The PDK used here is IHP SG13G2 with a modified .lib file: the timing, capacitance and power values were changed, while the .lef, .gds and wire RC files are unchanged. All results below are for the modified .lib, and differ from what the original PDK gives.

--- src/rtl/spi_to_nitta_assembler_pkg.sv ---
// Shared SPI/NITTA sizing helpers: subframes per word and subframe counter width.
// Used by both the SPI-to-NITTA assembler and the NITTA-to-SPI splitter.
package spi_to_nitta_assembler_pkg;

   function automatic int subframes_per_word(input int data_width, input int spi_data_width);
      return data_width / spi_data_width;
   endfunction

   function automatic int subframe_cnt_width(input int n);
      return (n > 1) ? $clog2(n) : 1;
   endfunction

endpackage

--- src/rtl/spi_to_nitta_assembler_strobe.sv ---
// One acceptance per spi_ready high period; accept is combinational from armed & spi_ready.
// No backpressure: a level held high for any length yields a single accept.
module spi_ready_strobe (
   input  logic clk,
   input  logic rst,
   input  logic spi_ready,
   output logic accept
);

   logic armed;

   assign accept = armed & spi_ready;

   // A subframe already present when reset is applied must never be taken.
   always_ff @(posedge clk) begin
      if (rst) begin
         armed <= ~spi_ready;
      end else if (!spi_ready) begin
         armed <= 1'b1;
      end else if (armed) begin
         armed <= 1'b0;
      end
   end

endmodule

--- src/rtl/spi_to_nitta_assembler.sv ---
// Packs SPI subframes MSB-first into DATA_WIDTH words; word appears 1 cycle after last acceptance.
// No backpressure: an unread word is overwritten and flagged by sticky overrun.
module spi_to_nitta_assembler
   import spi_to_nitta_assembler_pkg::*;
#(
   parameter int DATA_WIDTH     = 32,
   parameter int ATTR_WIDTH     = 4,
   parameter int SPI_DATA_WIDTH = 8
) (
   input  logic                      clk,
   input  logic                      rst,
   input  logic                      spi_ready,
   input  logic [SPI_DATA_WIDTH-1:0] from_spi,
   input  logic                      spi_frame,
   output logic [DATA_WIDTH-1:0]     to_nitta,
   output logic                      word_valid,
   input  logic                      nitta_read,
   output logic                      overrun,
   output logic                      frame_error
);

   localparam int N  = subframes_per_word(DATA_WIDTH, SPI_DATA_WIDTH);
   localparam int CW = subframe_cnt_width(N);
   localparam logic [CW-1:0] LAST_CNT = CW'(N - 1);

   generate
      if ((DATA_WIDTH % SPI_DATA_WIDTH) != 0 || ATTR_WIDTH < 1) begin : g_bad_cfg
         $error("spi_to_nitta_assembler: DATA_WIDTH must be a multiple of SPI_DATA_WIDTH");
      end
   endgenerate

   logic                  accept;
   logic [CW-1:0]         cnt;
   logic [DATA_WIDTH-1:0] acc;
   logic [DATA_WIDTH-1:0] acc_next;
   logic                  word_done;

   spi_ready_strobe u_strobe (
      .clk       (clk),
      .rst       (rst),
      .spi_ready (spi_ready),
      .accept    (accept)
   );

   assign acc_next  = (acc << SPI_DATA_WIDTH) | DATA_WIDTH'(from_spi);
   assign word_done = spi_frame && accept && (cnt == LAST_CNT);

   always_ff @(posedge clk) begin
      if (rst) begin
         cnt         <= '0;
         acc         <= '0;
         to_nitta    <= '0;
         word_valid  <= 1'b0;
         overrun     <= 1'b0;
         frame_error <= 1'b0;
      end else begin
         frame_error <= 1'b0;

         // Chip select dropped: drop any partial word and any subframe arriving now.
         if (!spi_frame) begin
            cnt         <= '0;
            acc         <= '0;
            frame_error <= (cnt != '0) || accept;
         end else if (accept) begin
            if (cnt == LAST_CNT) begin
               cnt <= '0;
               acc <= '0;
            end else begin
               cnt <= cnt + CW'(1);
               acc <= acc_next;
            end
         end

         // A completing word wins over a same-cycle read and is not an overrun.
         if (word_done) begin
            to_nitta   <= acc_next;
            word_valid <= 1'b1;
            if (word_valid && !nitta_read) begin
               overrun <= 1'b1;
            end
         end else if (nitta_read) begin
            word_valid <= 1'b0;
         end
      end
   end

endmodule

--- config.mk ---
export PLATFORM = ihp-sg13g2
export DESIGN_NAME = spi_to_nitta_assembler
export DESIGN_NICKNAME = d
export VERILOG_FILES = /design/src/rtl/spi_to_nitta_assembler_pkg.sv /design/src/rtl/spi_to_nitta_assembler_strobe.sv /design/src/rtl/spi_to_nitta_assembler.sv
export SDC_FILE = /design/constraint.sdc
export NUM_CORES = 1
export LEC_CHECK = 0
export BUFFER_PORTS_ARGS = -buffer_cell sg13g2_buf_2
export CAP_MARGIN = 15
export CORE_ASPECT_RATIO = 0.8
export CORE_MARGIN = 24
export CORE_UTILIZATION = 28
export CTS_CLUSTER_SIZE = 6
export DETAILED_ROUTE_END_ITERATION = 16
export LIB_FILES = /design/modified/sg13g2_stdcell_typ_1p20V_25C.lib
export PLACE_DENSITY = 0.59
export SETUP_SLACK_MARGIN = 0.3
export SYNTH_ARGS = -nofsm -noshare
export SYNTH_HDL_FRONTEND = slang
export SYNTH_HIERARCHICAL = 1
export SYNTH_SLANG_ARGS = --single-unit
--- constraint.sdc ---
create_clock -name clk -period 0.8 [get_ports clk]
set_input_delay 0.08 -clock clk [delete_from_list [all_inputs] [get_ports clk]]
set_output_delay 0.08 -clock clk [all_outputs]
set_load 0.05 [all_outputs]
--- ihp-sg13g2_excerpts/config.mk ---
# Some lines of ihp-sg13g2/config.mk
# A value set with ?= is a default, which the design's own settings replace.
export DONT_USE_CELLS += \
sg13g2_lgcp_1 \
sg13g2_sighold \
sg13g2_slgcp_1 \
sg13g2_dfrbp_2
export CORE_MARGIN ?= 17.5
export PLACE_DENSITY ?= 0.65
export MIN_ROUTING_LAYER    ?= Metal2
export MAX_ROUTING_LAYER    ?= Metal5
--- ihp-sg13g2_excerpts/tech.lef ---
# Some lines of ihp-sg13g2/lef/sg13g2_tech.lef
LAYER Metal2
  TYPE ROUTING ;
  DIRECTION VERTICAL ;
  PITCH 0.48 ;
  WIDTH 0.20 ;
END Metal2
LAYER Metal3
  TYPE ROUTING ;
  DIRECTION HORIZONTAL ;
  PITCH 0.42 ;
  WIDTH 0.20 ;
END Metal3
LAYER Metal4
  TYPE ROUTING ;
  DIRECTION VERTICAL ;
  PITCH 0.48 ;
  WIDTH 0.20 ;
END Metal4
LAYER Metal5
  TYPE ROUTING ;
  DIRECTION HORIZONTAL ;
  PITCH 0.42 ;
  WIDTH 0.20 ;
END Metal5
# Some lines of ihp-sg13g2/lef/sg13g2_stdcell.lef
SITE CoreSite
  CLASS CORE ;
  SIZE 0.48 BY 3.78 ;
END CoreSite
--- ihp-sg13g2_excerpts/setRC.tcl ---
# Some lines of ihp-sg13g2/setRC.tcl
# Resistance in kohm and capacitance in pF, per um of wire. Final timing uses extracted values instead.
set_layer_rc -layer Metal2 -resistance 2.53519E-03 -capacitance 1.69121E-04
set_layer_rc -layer Metal3 -resistance 1.54329E-03 -capacitance 1.82832E-04
set_layer_rc -layer Metal4 -resistance 6.31424E-04 -capacitance 1.66454E-04
set_layer_rc -layer Metal5 -resistance 6.84051E-04 -capacitance 8.57431E-05
set_wire_rc -signal -resistance 2.07259E-03 -capacitance 1.73072E-04
set_wire_rc -clock -resistance 2.48603E-03 -capacitance 1.44812E-04
--- ihp-sg13g2_excerpts/modified/cells.lib ---
/* modified .lib: these are not the original PDK's values */
/* Excerpt of the modified library that the flow read. Cells: for some kinds of gate, the type with
   the most total area after synthesis (run 1). It also covers part of the worst setup path after
   layout (run 1). Delay tables are given for some arcs of that path, cut to the rows and columns
   near its slews and loads. Where several tables fit an arc's edges, the slowest sets its delay;
   tables that set no delay on this path are left out. The other tables are samples, cut to their
   first index points. Other cells, attributes and tables are omitted. */
/* /design/modified/sg13g2_stdcell_typ_1p20V_25C.lib (modified) */
library (sg13g2_stdcell_typ_1p20V_25C) {
  delay_model : table_lookup;
  capacitive_load_unit (1,pf);
  leakage_power_unit : "1pW";
  time_unit : "1ns";
  voltage_unit : "1V";
  input_threshold_pct_fall : 50;
  input_threshold_pct_rise : 50;
  nom_voltage : 1.2;
  output_threshold_pct_fall : 50;
  output_threshold_pct_rise : 50;
  slew_lower_threshold_pct_fall : 20;
  slew_lower_threshold_pct_rise : 20;
  slew_upper_threshold_pct_fall : 80;
  slew_upper_threshold_pct_rise : 80;
  power_lut_template (POWER_7x7ds1) {
    variable_1 : input_transition_time;
    variable_2 : total_output_net_capacitance;
  }
  lu_table_template (TIMING_DELAY_7x7ds1) {
    variable_1 : input_net_transition;
    variable_2 : total_output_net_capacitance;
  }
  power_lut_template (passive_POWER_7x1ds1) {
    variable_1 : input_transition_time;
  }
  cell (sg13g2_a21o_1) {
    area : 12.7008;
    cell_leakage_power : 83.8969;
    pin (X) {
      direction : "output";
      function : "((A1*A2)+B1)";
      timing () {
        related_pin : "A1";
        timing_sense : positive_unate;
        timing_type : combinational;
        when : "!B1";
        cell_rise (TIMING_DELAY_7x7ds1) {
          index_1 ("0.0186, 0.0966");
          index_2 ("0.001, 0.0234");
          values ( \
            "0.0726918, 0.136314", \
            "0.104979, 0.168713" \
          );
        }
      }
      internal_power () {
        related_pin : "B1";
        rise_power (POWER_7x7ds1) {
          index_1 ("0.0186, 0.0966, 0.174");
          index_2 ("0.001, 0.0234, 0.039");
          values ( \
            "0.00515861, 0.00550208, 0.00550327", \
            "0.00486474, 0.00515625, 0.00526693", \
            "0.00487059, 0.00506472, 0.00507753" \
          );
        }
      }
    }
    pin (A1) {
      direction : "input";
      capacitance : 0.00190231;
      rise_capacitance : 0.00189699;
      fall_capacitance : 0.00190763;
    }
    pin (A2) {
      direction : "input";
      capacitance : 0.00196514;
      rise_capacitance : 0.00199597;
      fall_capacitance : 0.0019343;
    }
    pin (B1) {
      direction : "input";
      capacitance : 0.00184214;
      rise_capacitance : 0.00188717;
      fall_capacitance : 0.00179712;
    }
  }
  cell (sg13g2_a21oi_2) {
    area : 14.5152;
    pin (Y) {
      direction : "output";
      function : "!((A1*A2)+B1)";
      timing () {
        related_pin : "B1";
        timing_sense : negative_unate;
        timing_type : combinational;
        when : "(A1 * !A2)";
        cell_rise (TIMING_DELAY_7x7ds1) {
          index_1 ("0.0186, 0.0966");
          index_2 ("0.001, 0.0468, 0.078");
          values ( \
            "0.0361793, 0.159478, 0.240959", \
            "0.0594489, 0.191191, 0.272881" \
          );
        }
      }
    }
    pin (A1) {
      direction : "input";
      capacitance : 0.00406913;
      rise_capacitance : 0.00403068;
      fall_capacitance : 0.00410757;
    }
    pin (A2) {
      direction : "input";
      capacitance : 0.0042562;
      rise_capacitance : 0.00431995;
      fall_capacitance : 0.00419244;
    }
    pin (B1) {
      direction : "input";
      capacitance : 0.00394808;
      rise_capacitance : 0.00404716;
      fall_capacitance : 0.00384899;
    }
  }
  cell (sg13g2_and2_2) {
    area : 10.8864;
    pin (X) {
      direction : "output";
      function : "(A*B)";
      timing () {
        related_pin : "A";
        timing_sense : positive_unate;
        timing_type : combinational;
        cell_rise (TIMING_DELAY_7x7ds1) {
          index_1 ("0.0186, 0.0966");
          index_2 ("0.001, 0.0468");
          values ( \
            "0.0574565, 0.111935", \
            "0.0829094, 0.137977" \
          );
        }
      }
    }
    pin (A) {
      direction : "input";
      capacitance : 0.00218323;
      rise_capacitance : 0.00218667;
      fall_capacitance : 0.00217978;
    }
    pin (B) {
      direction : "input";
      capacitance : 0.00219577;
      rise_capacitance : 0.00224581;
      fall_capacitance : 0.00214573;
    }
  }
  cell (sg13g2_and4_1) {
    area : 14.5152;
    cell_leakage_power : 121.527;
    pin (X) {
      direction : "output";
      function : "(A*B*C*D)";
    }
    pin (A) {
      direction : "input";
      capacitance : 0.002038;
      rise_capacitance : 0.0020265;
      fall_capacitance : 0.0020495;
    }
    pin (B) {
      direction : "input";
      capacitance : 0.00214638;
      rise_capacitance : 0.00217602;
      fall_capacitance : 0.00211673;
    }
    pin (C) {
      direction : "input";
      capacitance : 0.00214242;
      rise_capacitance : 0.00218007;
      fall_capacitance : 0.00210477;
    }
    pin (D) {
      direction : "input";
      capacitance : 0.00214927;
      rise_capacitance : 0.00219504;
      fall_capacitance : 0.00210349;
    }
  }
  cell (sg13g2_buf_1) {
    area : 7.2576;
    pin (X) {
      direction : "output";
      function : "A";
      timing () {
        related_pin : "A";
        timing_sense : positive_unate;
        timing_type : combinational;
        cell_rise (TIMING_DELAY_7x7ds1) {
          index_1 ("0.0186, 0.0966, 0.174");
          index_2 ("0.001, 0.0234");
          values ( \
            "0.0323056, 0.0749548", \
            "0.0539333, 0.0969982", \
            "0.0674622, 0.111006" \
          );
        }
      }
    }
    pin (A) {
      direction : "input";
      capacitance : 0.00156174;
      rise_capacitance : 0.00158198;
      fall_capacitance : 0.00154149;
    }
  }
  cell (sg13g2_buf_8) {
    area : 23.5872;
    cell_leakage_power : 498.737;
    pin (X) {
      direction : "output";
      function : "A";
    }
    pin (A) {
      direction : "input";
      capacitance : 0.00591039;
      rise_capacitance : 0.00600911;
      fall_capacitance : 0.00581168;
    }
  }
  cell (sg13g2_dfrbpq_1) {
    area : 48.9888;
    cell_leakage_power : 541.147;
    pin (Q) {
      direction : "output";
      function : "IQ";
      timing () {
        related_pin : "CLK";
        timing_sense : non_unate;
        timing_type : rising_edge;
        cell_rise (TIMING_DELAY_7x7ds1) {
          index_1 ("0.0186, 0.0966, 0.174");
          index_2 ("0.001, 0.0234");
          values ( \
            "0.0890978, 0.126287", \
            "0.110513, 0.14803", \
            "0.125145, 0.162593" \
          );
        }
      }
    }
    pin (CLK) {
      direction : "input";
      capacitance : 0.00235423;
      rise_capacitance : 0.00252395;
      fall_capacitance : 0.00215622;
      internal_power () {
        rise_power (passive_POWER_7x1ds1) {
          index_1 ("0.0186, 0.0966");
          values ( \
            "0.0112677, 0.0108737" \
          );
        }
      }
    }
    pin (D) {
      direction : "input";
      capacitance : 0.00120668;
      rise_capacitance : 0.0011981;
      fall_capacitance : 0.00121526;
    }
    pin (RESET_B) {
      direction : "input";
      capacitance : 0.00432366;
      rise_capacitance : 0.0043321;
      fall_capacitance : 0.00431662;
    }
    ff (IQ,IQN) {
      clear : "RESET_B'";
      clocked_on : "CLK";
      next_state : "D";
    }
  }
  cell (sg13g2_inv_1) {
    area : 5.4432;
    cell_leakage_power : 34.6518;
    pin (Y) {
      direction : "output";
      function : "!(A)";
      timing () {
        related_pin : "A";
        timing_sense : negative_unate;
        timing_type : combinational;
        cell_rise (TIMING_DELAY_7x7ds1) {
          index_1 ("0.0186, 0.0966, 0.174");
          index_2 ("0.001, 0.0234, 0.039");
          values ( \
            "0.0148066, 0.0611258, 0.0922586", \
            "0.02868, 0.0917129, 0.124086", \
            "0.0356107, 0.115942, 0.152091" \
          );
        }
      }
    }
    pin (A) {
      direction : "input";
      capacitance : 0.00209324;
      rise_capacitance : 0.00213102;
      fall_capacitance : 0.00205547;
    }
  }
  cell (sg13g2_nand2_1) {
    area : 7.2576;
    cell_leakage_power : 41.4353;
    pin (Y) {
      direction : "output";
      function : "!(A*B)";
      internal_power () {
        related_pin : "B";
        rise_power (POWER_7x7ds1) {
          index_1 ("0.0186, 0.0966, 0.174");
          index_2 ("0.001, 0.0234");
          values ( \
            "0.00193733, 0.00208386", \
            "0.00178582, 0.00194866", \
            "0.00190137, 0.00188742" \
          );
        }
      }
    }
    pin (A) {
      direction : "input";
      capacitance : 0.00227988;
      rise_capacitance : 0.00231284;
      fall_capacitance : 0.00224693;
    }
    pin (B) {
      direction : "input";
      capacitance : 0.00235271;
      rise_capacitance : 0.00244586;
      fall_capacitance : 0.00225956;
    }
  }
  cell (sg13g2_nand3b_1) {
    area : 12.7008;
    pin (Y) {
      direction : "output";
      function : "!(!A_N*B*C)";
      timing () {
        related_pin : "B";
        timing_sense : negative_unate;
        timing_type : combinational;
        cell_fall (TIMING_DELAY_7x7ds1) {
          index_1 ("0.0186, 0.0966, 0.174");
          index_2 ("0.001, 0.0234");
          values ( \
            "0.051733, 0.177026", \
            "0.0745457, 0.207864", \
            "0.0901746, 0.236477" \
          );
        }
      }
    }
    pin (A_N) {
      direction : "input";
      capacitance : 0.00175582;
      rise_capacitance : 0.00177949;
      fall_capacitance : 0.00173215;
    }
    pin (B) {
      direction : "input";
      capacitance : 0.00234874;
      rise_capacitance : 0.00243224;
      fall_capacitance : 0.00226523;
    }
    pin (C) {
      direction : "input";
      capacitance : 0.00236197;
      rise_capacitance : 0.00245781;
      fall_capacitance : 0.00226614;
    }
  }
  cell (sg13g2_nor3_1) {
    area : 9.072;
    cell_leakage_power : 79.8706;
    pin (Y) {
      direction : "output";
      function : "!(A+B+C)";
      timing () {
        related_pin : "A";
        timing_sense : negative_unate;
        timing_type : combinational;
        cell_rise (TIMING_DELAY_7x7ds1) {
          index_1 ("0.0186, 0.0966, 0.174");
          index_2 ("0.001, 0.0234");
          values ( \
            "0.050666, 0.181897", \
            "0.0675444, 0.199969", \
            "0.0777949, 0.214291" \
          );
        }
      }
    }
    pin (A) {
      direction : "input";
      capacitance : 0.00207758;
      rise_capacitance : 0.00204939;
      fall_capacitance : 0.00210576;
    }
    pin (B) {
      direction : "input";
      capacitance : 0.00208536;
      rise_capacitance : 0.00207873;
      fall_capacitance : 0.002092;
    }
    pin (C) {
      direction : "input";
      capacitance : 0.00200014;
      rise_capacitance : 0.00205356;
      fall_capacitance : 0.00194672;
    }
  }
  cell (sg13g2_o21ai_1) {
    area : 9.072;
    cell_leakage_power : 101.312;
    pin (Y) {
      direction : "output";
      function : "!((A1+A2)*B1)";
      timing () {
        related_pin : "A1";
        timing_sense : negative_unate;
        timing_type : combinational;
        cell_rise (TIMING_DELAY_7x7ds1) {
          index_1 ("0.0186, 0.0966, 0.174");
          index_2 ("0.001, 0.0234, 0.039");
          values ( \
            "0.0387681, 0.129704, 0.191971", \
            "0.055302, 0.148499, 0.21093", \
            "0.0660527, 0.164584, 0.227243" \
          );
        }
      }
    }
    pin (A1) {
      direction : "input";
      capacitance : 0.00259609;
      rise_capacitance : 0.00266742;
      fall_capacitance : 0.00252477;
    }
    pin (A2) {
      direction : "input";
      capacitance : 0.00257226;
      rise_capacitance : 0.00271621;
      fall_capacitance : 0.00242832;
    }
    pin (B1) {
      direction : "input";
      capacitance : 0.00247142;
      rise_capacitance : 0.00254071;
      fall_capacitance : 0.00240212;
    }
  }
  cell (sg13g2_tiehi) {
    area : 7.2576;
    cell_leakage_power : 42.9689;
    pin (L_HI) {
      direction : "output";
      function : "1";
    }
  }
  cell (sg13g2_xnor2_1) {
    area : 14.5152;
    cell_leakage_power : 218.139;
    pin (Y) {
      direction : "output";
      function : "!(A^B)";
      timing () {
        related_pin : "A";
        timing_sense : non_unate;
        timing_type : combinational;
        cell_rise (TIMING_DELAY_7x7ds1) {
          index_1 ("0.0186, 0.0966");
          index_2 ("0.001, 0.0234, 0.039");
          values ( \
            "0.0348135, 0.119306, 0.176862", \
            "0.0524402, 0.139893, 0.197683" \
          );
        }
      }
    }
    pin (A) {
      direction : "input";
      capacitance : 0.00416012;
      rise_capacitance : 0.00418469;
      fall_capacitance : 0.00413556;
    }
    pin (B) {
      direction : "input";
      capacitance : 0.00376535;
      rise_capacitance : 0.00378111;
      fall_capacitance : 0.00374959;
    }
  }
}
(results with the modified .lib)
The excerpt's cells in the synthesized netlist (run 1)
Cells by type
  dfrbpq_1: number 62, area of all instances 3037.3 µm²
  nand2_1: number 65, area of all instances 471.7 µm²
  a21o_1: number 24, area of all instances 304.8 µm²
  nor3_1: number 26, area of all instances 235.9 µm²
  inv_1: number 26, area of all instances 141.5 µm²
  buf_8: number 4, area of all instances 94.3 µm²
  buf_1: number 12, area of all instances 87.1 µm²
  a21oi_2: number 1, area of all instances 14.5 µm²
  and4_1: number 1, area of all instances 14.5 µm²
  tiehi: number 2, area of all instances 14.5 µm²
  xnor2_1: number 1, area of all instances 14.5 µm²
  nand3b_1: number 1, area of all instances 12.7 µm²
  o21ai_1: number 1, area of all instances 9.1 µm²
  other types (8): number 45, area of all instances 411.9 µm²
  total: number 271, area of all instances 4864.4 µm²

Cell delays on the worst setup path of the routed design (run 1)
Loads are pin plus wire capacitance. Wire resistance can move a delay away from a plain table lookup.
Launch
  path type: reg2reg
  launch clock arrival: 0.1480 ns
Arcs
  dfrbpq_1: arc CLK->Q, transitions rise->rise, input wire delay 0.0000 ns, input slew 0.0142 ns, fanout 1, load 0.0029 pF, cell delay 0.0910 ns
  and2_2: arc A->X, transitions rise->rise, input wire delay 0.0000 ns, input slew 0.0136 ns, fanout 6, load 0.0198 pF, cell delay 0.0780 ns
  nand3b_1: arc B->Y, transitions rise->fall, input wire delay 0.0004 ns, input slew 0.0393 ns, fanout 1, load 0.0056 pF, cell delay 0.0842 ns
  a21oi_2: arc B1->Y, transitions fall->rise, input wire delay 0.0000 ns, input slew 0.0671 ns, fanout 5, load 0.0214 pF, cell delay 0.1079 ns
  buf_2: arc A->X, transitions rise->rise, input wire delay 0.0003 ns, input slew 0.1035 ns, fanout 2, load 0.0090 pF, cell delay 0.0703 ns
  buf_1: arc A->X, transitions rise->rise, input wire delay 0.0000 ns, input slew 0.0215 ns, fanout 1, load 0.0062 pF, cell delay 0.0430 ns
  a21o_1: arc A1->X, transitions rise->rise, input wire delay 0.0001 ns, input slew 0.0224 ns, fanout 1, load 0.0073 pF, cell delay 0.0922 ns
End of the path
  arrival: 0.7156 ns
  data required time: 0.8780 ns
  setup slack: 0.1624 ns

(results with the modified .lib)
==> results of run 1 <==
==> logic make-up after synthesis <==
group                     synth area share [%]
xor gates and xnor gates                 0.597
and+or+nand+nor                           16.4
buffers and inverters                     7.39
DFF                                       62.4
AOI/OAI and AO/OA                         12.9
other                                    0.298
==> critical path, stage by stage (launching register included) <==
cell and delay, ns:
dfrbpq_1 0.09, and2_2 0.08, nand3b_1 0.08, a21oi_2 0.11
buf_2 0.07, buf_1 0.04, a21o_1 0.09
==> how the worst min path moves through the flow <==
stage,to,cells after the start
after floorplan,u_strobe/armed,1
after global placement,u_strobe/armed,2
after detailed placement,u_strobe/armed,2
after CTS,frame_error,2
after global routing,frame_error,2
final,frame_error,2
==> final cells by class <==
type,count,area share (%)
clock buffer,19,10.6
tie,62,6.13
sequential,62,41.4
timing repair buffer,100,15.5
inverter,26,1.93
multi-input combinational,161,24.5
==> timing repair <==
item,in CTS,in global routing
setup endpoints to repair,58,58
gates resized for setup,109,22
endpoints found under the hold margin,1,0
setup buffers,16,6
hold buffers,1,0
cloned,0,0
pin swaps,39,5
==> Yosys cell counts, types with 2 or more instances <==
cell	instances
nand2b_1	2
nand2_1	65
dfrbpq_1	62
a21o_1	24
nor3_1	26
tiehi	2
buf_1	12
buf_8	4
nor2_1	2
a21oi_1	33
buf_2	4
inv_1	26
==> power groups by stage <==
stage          logic (mW)  registers (mW)  clock network, mW
3_5_place_dp        0.114            4.34                  0
2_1_floorplan      0.0752            4.34                  0
3_3_place_gp        0.114            4.35                  0
5_1_grt             0.165            4.33               3.53
6_report            0.144            4.33               3.34
4_1_cts             0.132            4.33               3.39
==> metal layers <==
layer / vias to the layer above / wire length (um) / GRT usage (%)
Metal5: - / 0 / 0
Metal4: 0 / 105 / 0
Metal3: 21 / 4490 / 7.23
Metal2: 929 / 5580 / 10.4
Metal1: 1184 / - / -
==> metrics by stage <==
| stage | hold slack, ns | setup WS [ns] |
|---|---|---|
| final | 0.0293 | 0.162 |
| after global routing | 0.0236 | 0.116 |
| after CTS | 0.0214 | 0.181 |
| after detailed placement | 0.155 | 0.0755 |
| after global placement | 0.153 | 0.110 |
| after floorplan | 0.111 | 0.232 |
==> state kept, by name, indices dropped and copies added, names as in the netlist <==
register        cells
to_nitta           32
acc                24
cnt                 2
frame_error         1
overrun             1
u_strobe/armed      1
word_valid          1
==> out/metrics.csv, run 1 <==
metric,value,unit
status,"complete, but fails checks",
failing checks,max-fanout violations,
Sink Count,62,
most frequent cells in the layout,"dfrbpq_1 (62), tiehi (62), buf_2 (59), nand2_2 (46), a21oi_2 (33)",
fin cells,430,
Crit path arrival time,0.72,ns
Row Count,30,
RSZ-0062 raised after global routing,yes,
Synth Warn #,4,
fraction of layout cells with a size suffix above 1,41.2,%
via count,2134,
Main synth FF type,dfrbpq_1,
antenna violations before repair,0,
reg2reg start,u_strobe/armed,
io pins,48,
worst skew pair latency,0.15,ns
vias in the first global route,2381,
Multi-input gate area,1800,um^2
clock buffer depth,2,
Synth cell types,21,
Setup crit start,u_strobe/armed,
skew final,0.00407,ns
Worst setup EP type,flop,
Leakage,473,nW
clock buffer count from CTS,17,
Yosys top cell by area,dfrbpq_1,
DRT iter0 DRCs,86,
max_slew headroom,94.0,%
final RePlAce weighted congestion,0.491,
power density cells,1060,nW/um^2
Worst VDD drop,0.0162,V
P&R area growth vs syn,50.9,%
DR vias/cell,4.96,
number of synthesized register bits,62,
Final HPWL DP,7210,um
CTS tree,done,
crit path kind,flop to flop,
Final Util,43.9,%
setup TNS,0,ns
Slew Limit Fails,0,
CTS H-tree depth,4,
drt pass-1 iters,4,
syn_area_per_cell,17.9,um^2
switch share,12.8,%
core area,16700,um^2
largest net degree at the start of global routing,17,
remaining antenna violation count,0,
Total Wirelength,10200,um
Max Cap Viol,0,
Placed Cells,388,
critical path required time,0.88,ns
logic gate share of total power,1.8,%
CTS clock-pin slew for the worst setup and hold paths,0.01,ns
minimum clock period,0.638,ns
Hold Path Class,primary input to flop,
power share of the clock group,42.7,%
Buffers on Ports,47,
Tot Pwr,7.81,mW
crit path capture,acc[8],
Starting Density,29.1,%
synth top area cells,"dfrbpq_1 (62%), nand2_1 (9.7%), a21o_1 (6.3%)",
fin nets,443,
GRT Total Usage,4.32,%
WL per Instance,23.7,um
hold_sp,spi_frame,
Area after DPL,5730,um^2
pins over their fanout limit,1,
startpoint types,flop,
tap cells,0,
cells on worst reg2reg path,6,
first-pass GRT wire length,15500,um
critical path peak fanout,6,
Root Buffer,buf_8,
Cells after Synth,271,
Final Hold Viols,0,
fin area,7340,um^2
sequential element share of the synthesized area,62.4,%
drc violations,0,
r2r setup slk,0.16,ns
Die H,166,um
Seq pwr share,55.4,%
worst r2r dst,acc[8],
Die ar.,32400,um^2
"Cell Area, Synth",4860,um^2
Power Internal,6.81,mW
Sw Pwr,1.00,mW
Slew @ Worst Pin,0.152,ns
final worst-path cycle share,79.7,%
Reg area,3040,um^2
antenna cells,0,
final setup vio count,0,
filler cell count,1021,
Die W,195,um
grt ovf,0,
Max Clock Freq,1570,MHz
Synth top area share,62.4,%
Power figures use the tool's default switching activity.
==> run 2: changes to the inputs <==
--- a/config.mk
+++ b/config.mk
@@ -13,7 +13,7 @@
 export CTS_CLUSTER_SIZE = 6
 export DETAILED_ROUTE_END_ITERATION = 16
 export LIB_FILES = /design/modified/sg13g2_stdcell_typ_1p20V_25C.lib
-export PLACE_DENSITY = 0.59
+export PLACE_DENSITY = 0.57
 export SETUP_SLACK_MARGIN = 0.3
 export SYNTH_ARGS = -nofsm -noshare
 export SYNTH_HDL_FRONTEND = slang
(results with the modified .lib)
==> run 2 against run 1 <==
Compared with the run above:
- the run still ends with max-fanout violations unresolved
- sequential cell count stayed put
- final cell count is 2.3% lower
- largest power group unchanged
- largest cell class unchanged
- design area is 0.59% higher
==> out/metrics.csv, run 2 (synthesis gave the netlist of run 1 again) <==
metric,value,unit,change
status,"complete, but fails checks",,
failing checks,max-fanout violations,,
filler cell count,1005,,-1.6%
crit path kind,flop to flop,,
worst skew pair latency,0.15,ns,about the same
skew final,0.00190,ns,-0.00217 ns
Die H,166,um,unchanged
delay of the slowest critical-path stage,0.14,ns,+0.03 ns
CTS clock-pin slew for the worst setup and hold paths,0.01,ns,about the same
RSZ-0062 raised after global routing,yes,,
fin area,7380,um^2,+0.59%
fin cells,420,,-2.3%
WHS Path Cells,2,,unchanged
Placed Cells,387,,-0.26%
Root Buffer,buf_8,,
Slew @ Worst Pin,0.166,ns,+0.0145 ns
Max Used Layer,Metal4,,
Sink Count,62,,unchanged
reg2reg start,u_strobe/armed,,
Metal3 wire len,4570,um,+1.8%
most frequent cells in the layout,"dfrbpq_1 (62), tiehi (62), buf_2 (49), nand2_2 (45), a21oi_2 (27)",,
worst r2r dst,to_nitta[18],,
critical path peak fanout,6,,unchanged
Hold Path Class,primary input to flop,,
max_slew headroom,93.4,%,-0.58 points
vias in the first global route,2243,,-5.8%
Top Registers,"to_nitta x32, acc x24, cnt x2",,
Worst Hold End,frame_error,,
via count,2075,,-2.8%
antenna violations before repair,0,,unchanged
clock buffer depth,2,,unchanged
CTS tree,done,,
Total Wirelength,9920,um,-2.5%
io pins,48,,unchanged
Max Cap Viol,0,,unchanged
"Cell Chain, Critical Path",and2_2 -> and4_2 -> buf_1 -> buf_8 -> nand2_2 -> a21oi_2,,
pins over their fanout limit,1,,unchanged
drc violations,0,,unchanged
drt pass-1 iters,4,,unchanged
critical path required time,0.88,ns,about the same
Multi-input gate area,1780,um^2,-1.0%
DRT Metal2 WL,5340,um,-4.4%
GRT Total Usage,4.16,%,-0.15 points
tap cells,0,,unchanged
first-pass GRT wire length,15000,um,-3.4%
Buffers on Ports,47,,unchanged
Row Count,30,,unchanged
cells on worst reg2reg path,6,,unchanged
DR vias/cell,4.94,,-0.45%
Crit path arrival time,0.66,ns,-0.06 ns
DRT iter0 DRCs,57,,-34%
grt ovf,0,,unchanged
remaining antenna violation count,0,,unchanged
Area after DPL,5720,um^2,about the same
startpoint types,flop,,
Biggest register,to_nitta,,
CTS H-tree depth,4,,unchanged
Max Clock Freq,1730,MHz,+10%
r2r setup slk,0.22,ns,+0.06 ns
power density cells,1060,nW/um^2,-0.55%
P&R area growth vs syn,51.8,%,
Worst VDD drop,0.0181,V,+12%
antenna cells,0,,unchanged
fin nets,433,,-2.3%
Reg area,3040,um^2,unchanged
clock buffer count from CTS,17,,unchanged
Final HPWL DP,7320,um,+1.6%
Worst setup EP type,flop,,
critical path's slowest cell,and4_2,,
core area,16700,um^2,unchanged
Leakage,476,nW,+0.75%
Die ar.,32400,um^2,unchanged
Final Hold Viols,0,,unchanged
final worst-path cycle share,72.3,%,-7.4 points
Slew Limit Fails,0,,unchanged
largest net degree at the start of global routing,17,,unchanged
hold_sp,spi_frame,,
fraction of layout cells with a size suffix above 1,39.5,%,-1.6 points
final setup vio count,0,,unchanged
setup TNS,0,ns,unchanged
Die W,195,um,unchanged
Starting Density,29.1,%,unchanged
final RePlAce weighted congestion,0.487,,-0.79%
max reg flops,32,,unchanged
Metal4 WL,16,um,-85%
minimum clock period,0.579,ns,-0.0591 ns
WL per Instance,23.6,um,-0.19%
[run 2: area by class of cell]
| class | instances | area share [%] |
|---|---|---|
| flip-flops and latches | 62 | 41.1 |
| tie cells | 62 | 6.09 |
| repair buffers | 90 | 16.2 |
| multi-input cells | 161 | 24.1 |
| inverters | 26 | 1.92 |
| clock buffers | 19 | 10.5 |
[run 2: how the worst max path moves through the flow]
| stage | start | end | slack [ns] |
|---|---|---|---|
| after floorplan | u_strobe/armed | acc[10] | 0.23 |
| after CTS | u_strobe/armed | to_nitta[5] | 0.23 |
| after global placement | spi_ready | acc[12] | 0.11 |
| after global routing | u_strobe/armed | overrun | 0.17 |
| after detailed placement | spi_ready | acc[21] | 0.09 |
| final | u_strobe/armed | to_nitta[18] | 0.22 |
[run 2: critical path: cells and delay by family, from the launching register on]
kind,cells,cell delay [ns]
and+or+nand+nor,3,0.27
buffers and inverters,2,0.10
DFF,1,0.09
AOI/OAI and AO/OA,1,0.06
[run 2: what timing repair did]
| action | in CTS | in global routing |
|---|---|---|
| resized for setup | 67 | 61 |
| endpoints found under the hold margin | 1 | 0 |
| hold buffers | 1 | 0 |
| pin swaps | 15 | 33 |
| setup endpoints to repair | 58 | 58 |
| setup buffers | 8 | 5 |
[run 2: metal layers]
layer | vias up | track usage [%]
Metal1 | 1167 | -
Metal2 | 904 | 9.62
Metal3 | 4 | 7.27
Metal4 | 0 | 0
Metal5 | - | 0
[run 2: metrics by stage]
stage               util (%)  hold WS [ns]  setup WS [ns]  power [mW]
global route            44.2        0.0188          0.174        8.03
CTS                     41.7        0.0175          0.225        7.85
floorplan                  -         0.111          0.232        4.42
detailed placement      34.3         0.154         0.0947        4.46
global placement        34.3         0.152          0.112        4.46
finish                  44.2        0.0247          0.221        7.81
[run 2: where the power goes]
group	switching, mW	total (mW)	internal [mW]
Combinational	0.0985	0.153	0.0547
Sequential	0.00782	4.33	4.32
Clock	0.888	3.33	2.44
Total	0.994	7.81	6.82
==> run 3: changes to the inputs <==
--- a/config.mk
+++ b/config.mk
@@ -5,6 +5,7 @@
 export SDC_FILE = /design/constraint.sdc
 export NUM_CORES = 1
 export LEC_CHECK = 0
+export ABC_AREA = 1
 export BUFFER_PORTS_ARGS = -buffer_cell sg13g2_buf_2
 export CAP_MARGIN = 15
 export CORE_ASPECT_RATIO = 0.8
(results with the modified .lib)
==> run 3 against run 2 <==
Compared with the run above:
- sequential cell count stayed put
- design area is 6.8% higher
- global-route usage is 0.29 points higher
- the flow still finishes with violations (max-fanout violations)
- critical path depth is 2 higher
- area after synthesis is 6.6% higher
- largest power group unchanged
==> out/metrics.csv, run 3 <==
metric,value,unit,change
Crit path arrival time,0.60,ns,-0.06 ns
final setup vio count,0,,unchanged
cells on worst reg2reg path,8,,+2
Worst path most repeated cell,buf_1,,
Max Cap Viol,0,,unchanged
power share of the clock group,42.3,%,-0.3 points
max reg flops,32,,unchanged
CTS clock-pin slew for the worst setup and hold paths,0.01,ns,about the same
DR vias/cell,5.06,,+2.3%
Root Buffer,buf_8,,
Synth cell types,15,,-29%
io pins,48,,unchanged
setup TNS,0,ns,unchanged
critical path required time,0.88,ns,about the same
delay of the slowest critical-path stage,0.10,ns,-0.04 ns
Sink Count,62,,unchanged
Multi-input gate area,2120,um^2,+19%
Max Clock Freq,1950,MHz,+13%
remaining antenna violation count,0,,unchanged
Die H,170,um,+2.3%
sequential element share of the synthesized area,58.6,%,-3.8 points
crit path capture,to_nitta[10],,
drt pass-1 iters,4,,unchanged
Die ar.,34000,um^2,+4.8%
fin area,7890,um^2,+6.8%
r2r setup slk,0.29,ns,+0.06 ns
Biggest register,to_nitta,,
clock buffer depth,2,,unchanged
Tot Pwr,7.94,mW,+1.6%
power density cells,1010,nW/um^2,-4.9%
largest net degree at the start of global routing,17,,unchanged
DRT iter0 DRCs,137,,+140%
Reg area,3040,um^2,+0.12%
first-pass GRT wire length,16800,um,+12%
Seq pwr share,54.5,%,-0.9 points
Slew Limit Fails,0,,unchanged
Buffers on Ports,47,,unchanged
fraction of layout cells with a size suffix above 1,35.9,%,-3.6 points
Placed Cells,451,,+17%
status,"complete, but fails checks",,
Leakage,508,nW,+6.7%
Power Internal,6.87,mW,+0.81%
final worst-path cycle share,64.2,%,-8.1 points
"commonest non-fill, non-tap cell in the layout",nor2_1,,
Final HPWL DP,8160,um,+11%
Final Hold Viols,0,,unchanged
Synth top cells by count,"nor2_1 (93), dfrbpq_1 (62), nor3_1 (62)",,
most frequent cell after synthesis,nor2_1,,
final RePlAce weighted congestion,0.467,,-4.2%
antenna cells,0,,unchanged
fin nets,498,,+15%
Main synth FF type,dfrbpq_1,,
core area,17800,um^2,+6.4%
CTS tree,done,,
number of synthesized register bits,62,,unchanged
fin cells,485,,+15%
synth top area cells,"dfrbpq_1 (59%), nor2_1 (13%), nor3_1 (11%)",,
RSZ-0062 raised after global routing,yes,,
skew final,0.00220,ns,+0.000301 ns
CTS H-tree depth,4,,unchanged
"Cell Area, Synth",5180,um^2,+6.6%
minimum clock period,0.514,ns,-0.0648 ns
Worst setup EP type,flop,,
reg2reg start,u_strobe/armed,,
antenna violations before repair,0,,unchanged
critical path's slowest cell,dfrbpq_1,,
startpoint types,flop,,
Yosys top cell by area,dfrbpq_1,,
Slew @ Worst Pin,0.130,ns,-0.0360 ns
logic gate share of total power,3.2,%,+1.2 points
syn_area_per_cell,15.8,um^2,-12%
Cells after Synth,329,,+21%
WL per Instance,23.7,um,+0.27%
tap cells,0,,unchanged
switch share,13.4,%,+0.68 points
Hold Path Class,primary input to flop,,
Worst VDD drop,0.00950,V,-47%
Setup crit start,u_strobe/armed,,
filler cell count,1068,,+6.3%
Total Wirelength,11500,um,+16%
Synth Warn #,4,,unchanged
clock buffer count from CTS,17,,unchanged
crit path kind,flop to flop,,
Sw Pwr,1.06,mW,+7.0%
Fin Hold WS,0.0108,ns,-0.0139 ns
drc violations,0,,unchanged
critical path peak fanout,3,,-3
"Cell Chain, Critical Path",inv_2 -> nor2_2 -> nand2_2 -> buf_2 -> buf_1 -> buf_1 -> nor3_2 -> nor2_1,,
failing checks,max-fanout violations,,
Top Registers,"to_nitta x32, acc x24, cnt x2",,
most frequent cells in the layout,"nor2_1 (73), tiehi (62), dfrbpq_1 (60), buf_2 (57), nor3_2 (40)",,
Die W,200,um,+2.4%
max_slew headroom,94.8,%,+1.4 points
Starting Density,29.2,%,+0.055 points
vias in the first global route,2612,,+16%
Area after DPL,6100,um^2,+6.6%
pins over their fanout limit,1,,unchanged
Row Count,31,,+3.3%
GRT Total Usage,4.46,%,+0.29 points
grt ovf,0,,unchanged
via count,2452,,+18%
P&R area growth vs syn,52.2,%,
worst r2r dst,to_nitta[10],,
worst skew pair latency,0.15,ns,about the same
Synth top area share,58.6,%,-3.8 points
[run 3: cell families (layout without fill, tap and decap cells)]
kind of cell / after synthesis / after routing / share of synthesized area, %
AO/OA/AOI/OAI: 32 / 32 / 5.60
buffers and inverters: 53 / 149 / 7.49
flip-flops: 62 / 62 / 58.6
other: 2 / 62 / 0.280
AND/OR/NAND/NOR: 180 / 180 / 28.0
[run 3: final cells by class]
class                      count  share of cell area (%)
sequential                    62                    38.6
multi-input combinational    212                    26.9
inverter                      32                    2.48
clock buffer                  19                    9.87
timing repair buffer          98                    16.5
tie                           62                    5.71
[run 3: timing repair]
item,CTS,global route
pin swaps,6,21
hold buffers,1,0
hold endpoints to repair,1,0
setup buffers,6,8
endpoints found under the setup margin,58,59
gates resized for setup,66,70
[run 3: metal layers]
layer | up-vias | GRT usage, % | part of all wire, % | wire length (um)
Metal2 | 1070 | 10.7 | 55 | 6340
Metal1 | 1350 | - | - | -
Metal3 | 32 | 7.46 | 44 | 5000
Metal5 | - | 0 | 0 | 0
Metal4 | 0 | 0 | 1.3 | 152
[run 3: worst min path at each step]
stage | from | end | slack (ns) | depth (start not counted)
floorplan | spi_ready | u_strobe/armed | 0.11 | 1
finish | rst | word_valid | 0.01 | 2
global route | rst | word_valid | 0.006 | 2
global placement | spi_ready | u_strobe/armed | 0.16 | 2
detailed placement | spi_ready | u_strobe/armed | 0.16 | 2
CTS | rst | word_valid | 0.004 | 2
[run 3: worst max-delay path, delay by kind of cell, from the launching register on]
family,cells,cell delay [ns]
buffers and inverters,4,0.16
AND/OR/NAND/NOR,4,0.19
flip-flops,1,0.10
[run 3: stage by stage]
stage	setup slack [ns]	util [%]
global route	0.226	44.4
finish	0.286	44.4
floorplan	0.337	-
CTS	0.291	41.1
global placement	0.191	34.3
detailed placement	0.173	34.3
[run 3: power by group through the flow]
stage	Clock, mW	Sequential, mW	Combinational [mW]
final	3.36	4.32	0.253
after global routing	3.55	4.32	0.281
after CTS	3.42	4.32	0.185
after detailed placement	0	4.34	0.148
after global placement	0	4.34	0.148
after floorplan	0	4.34	0.0871
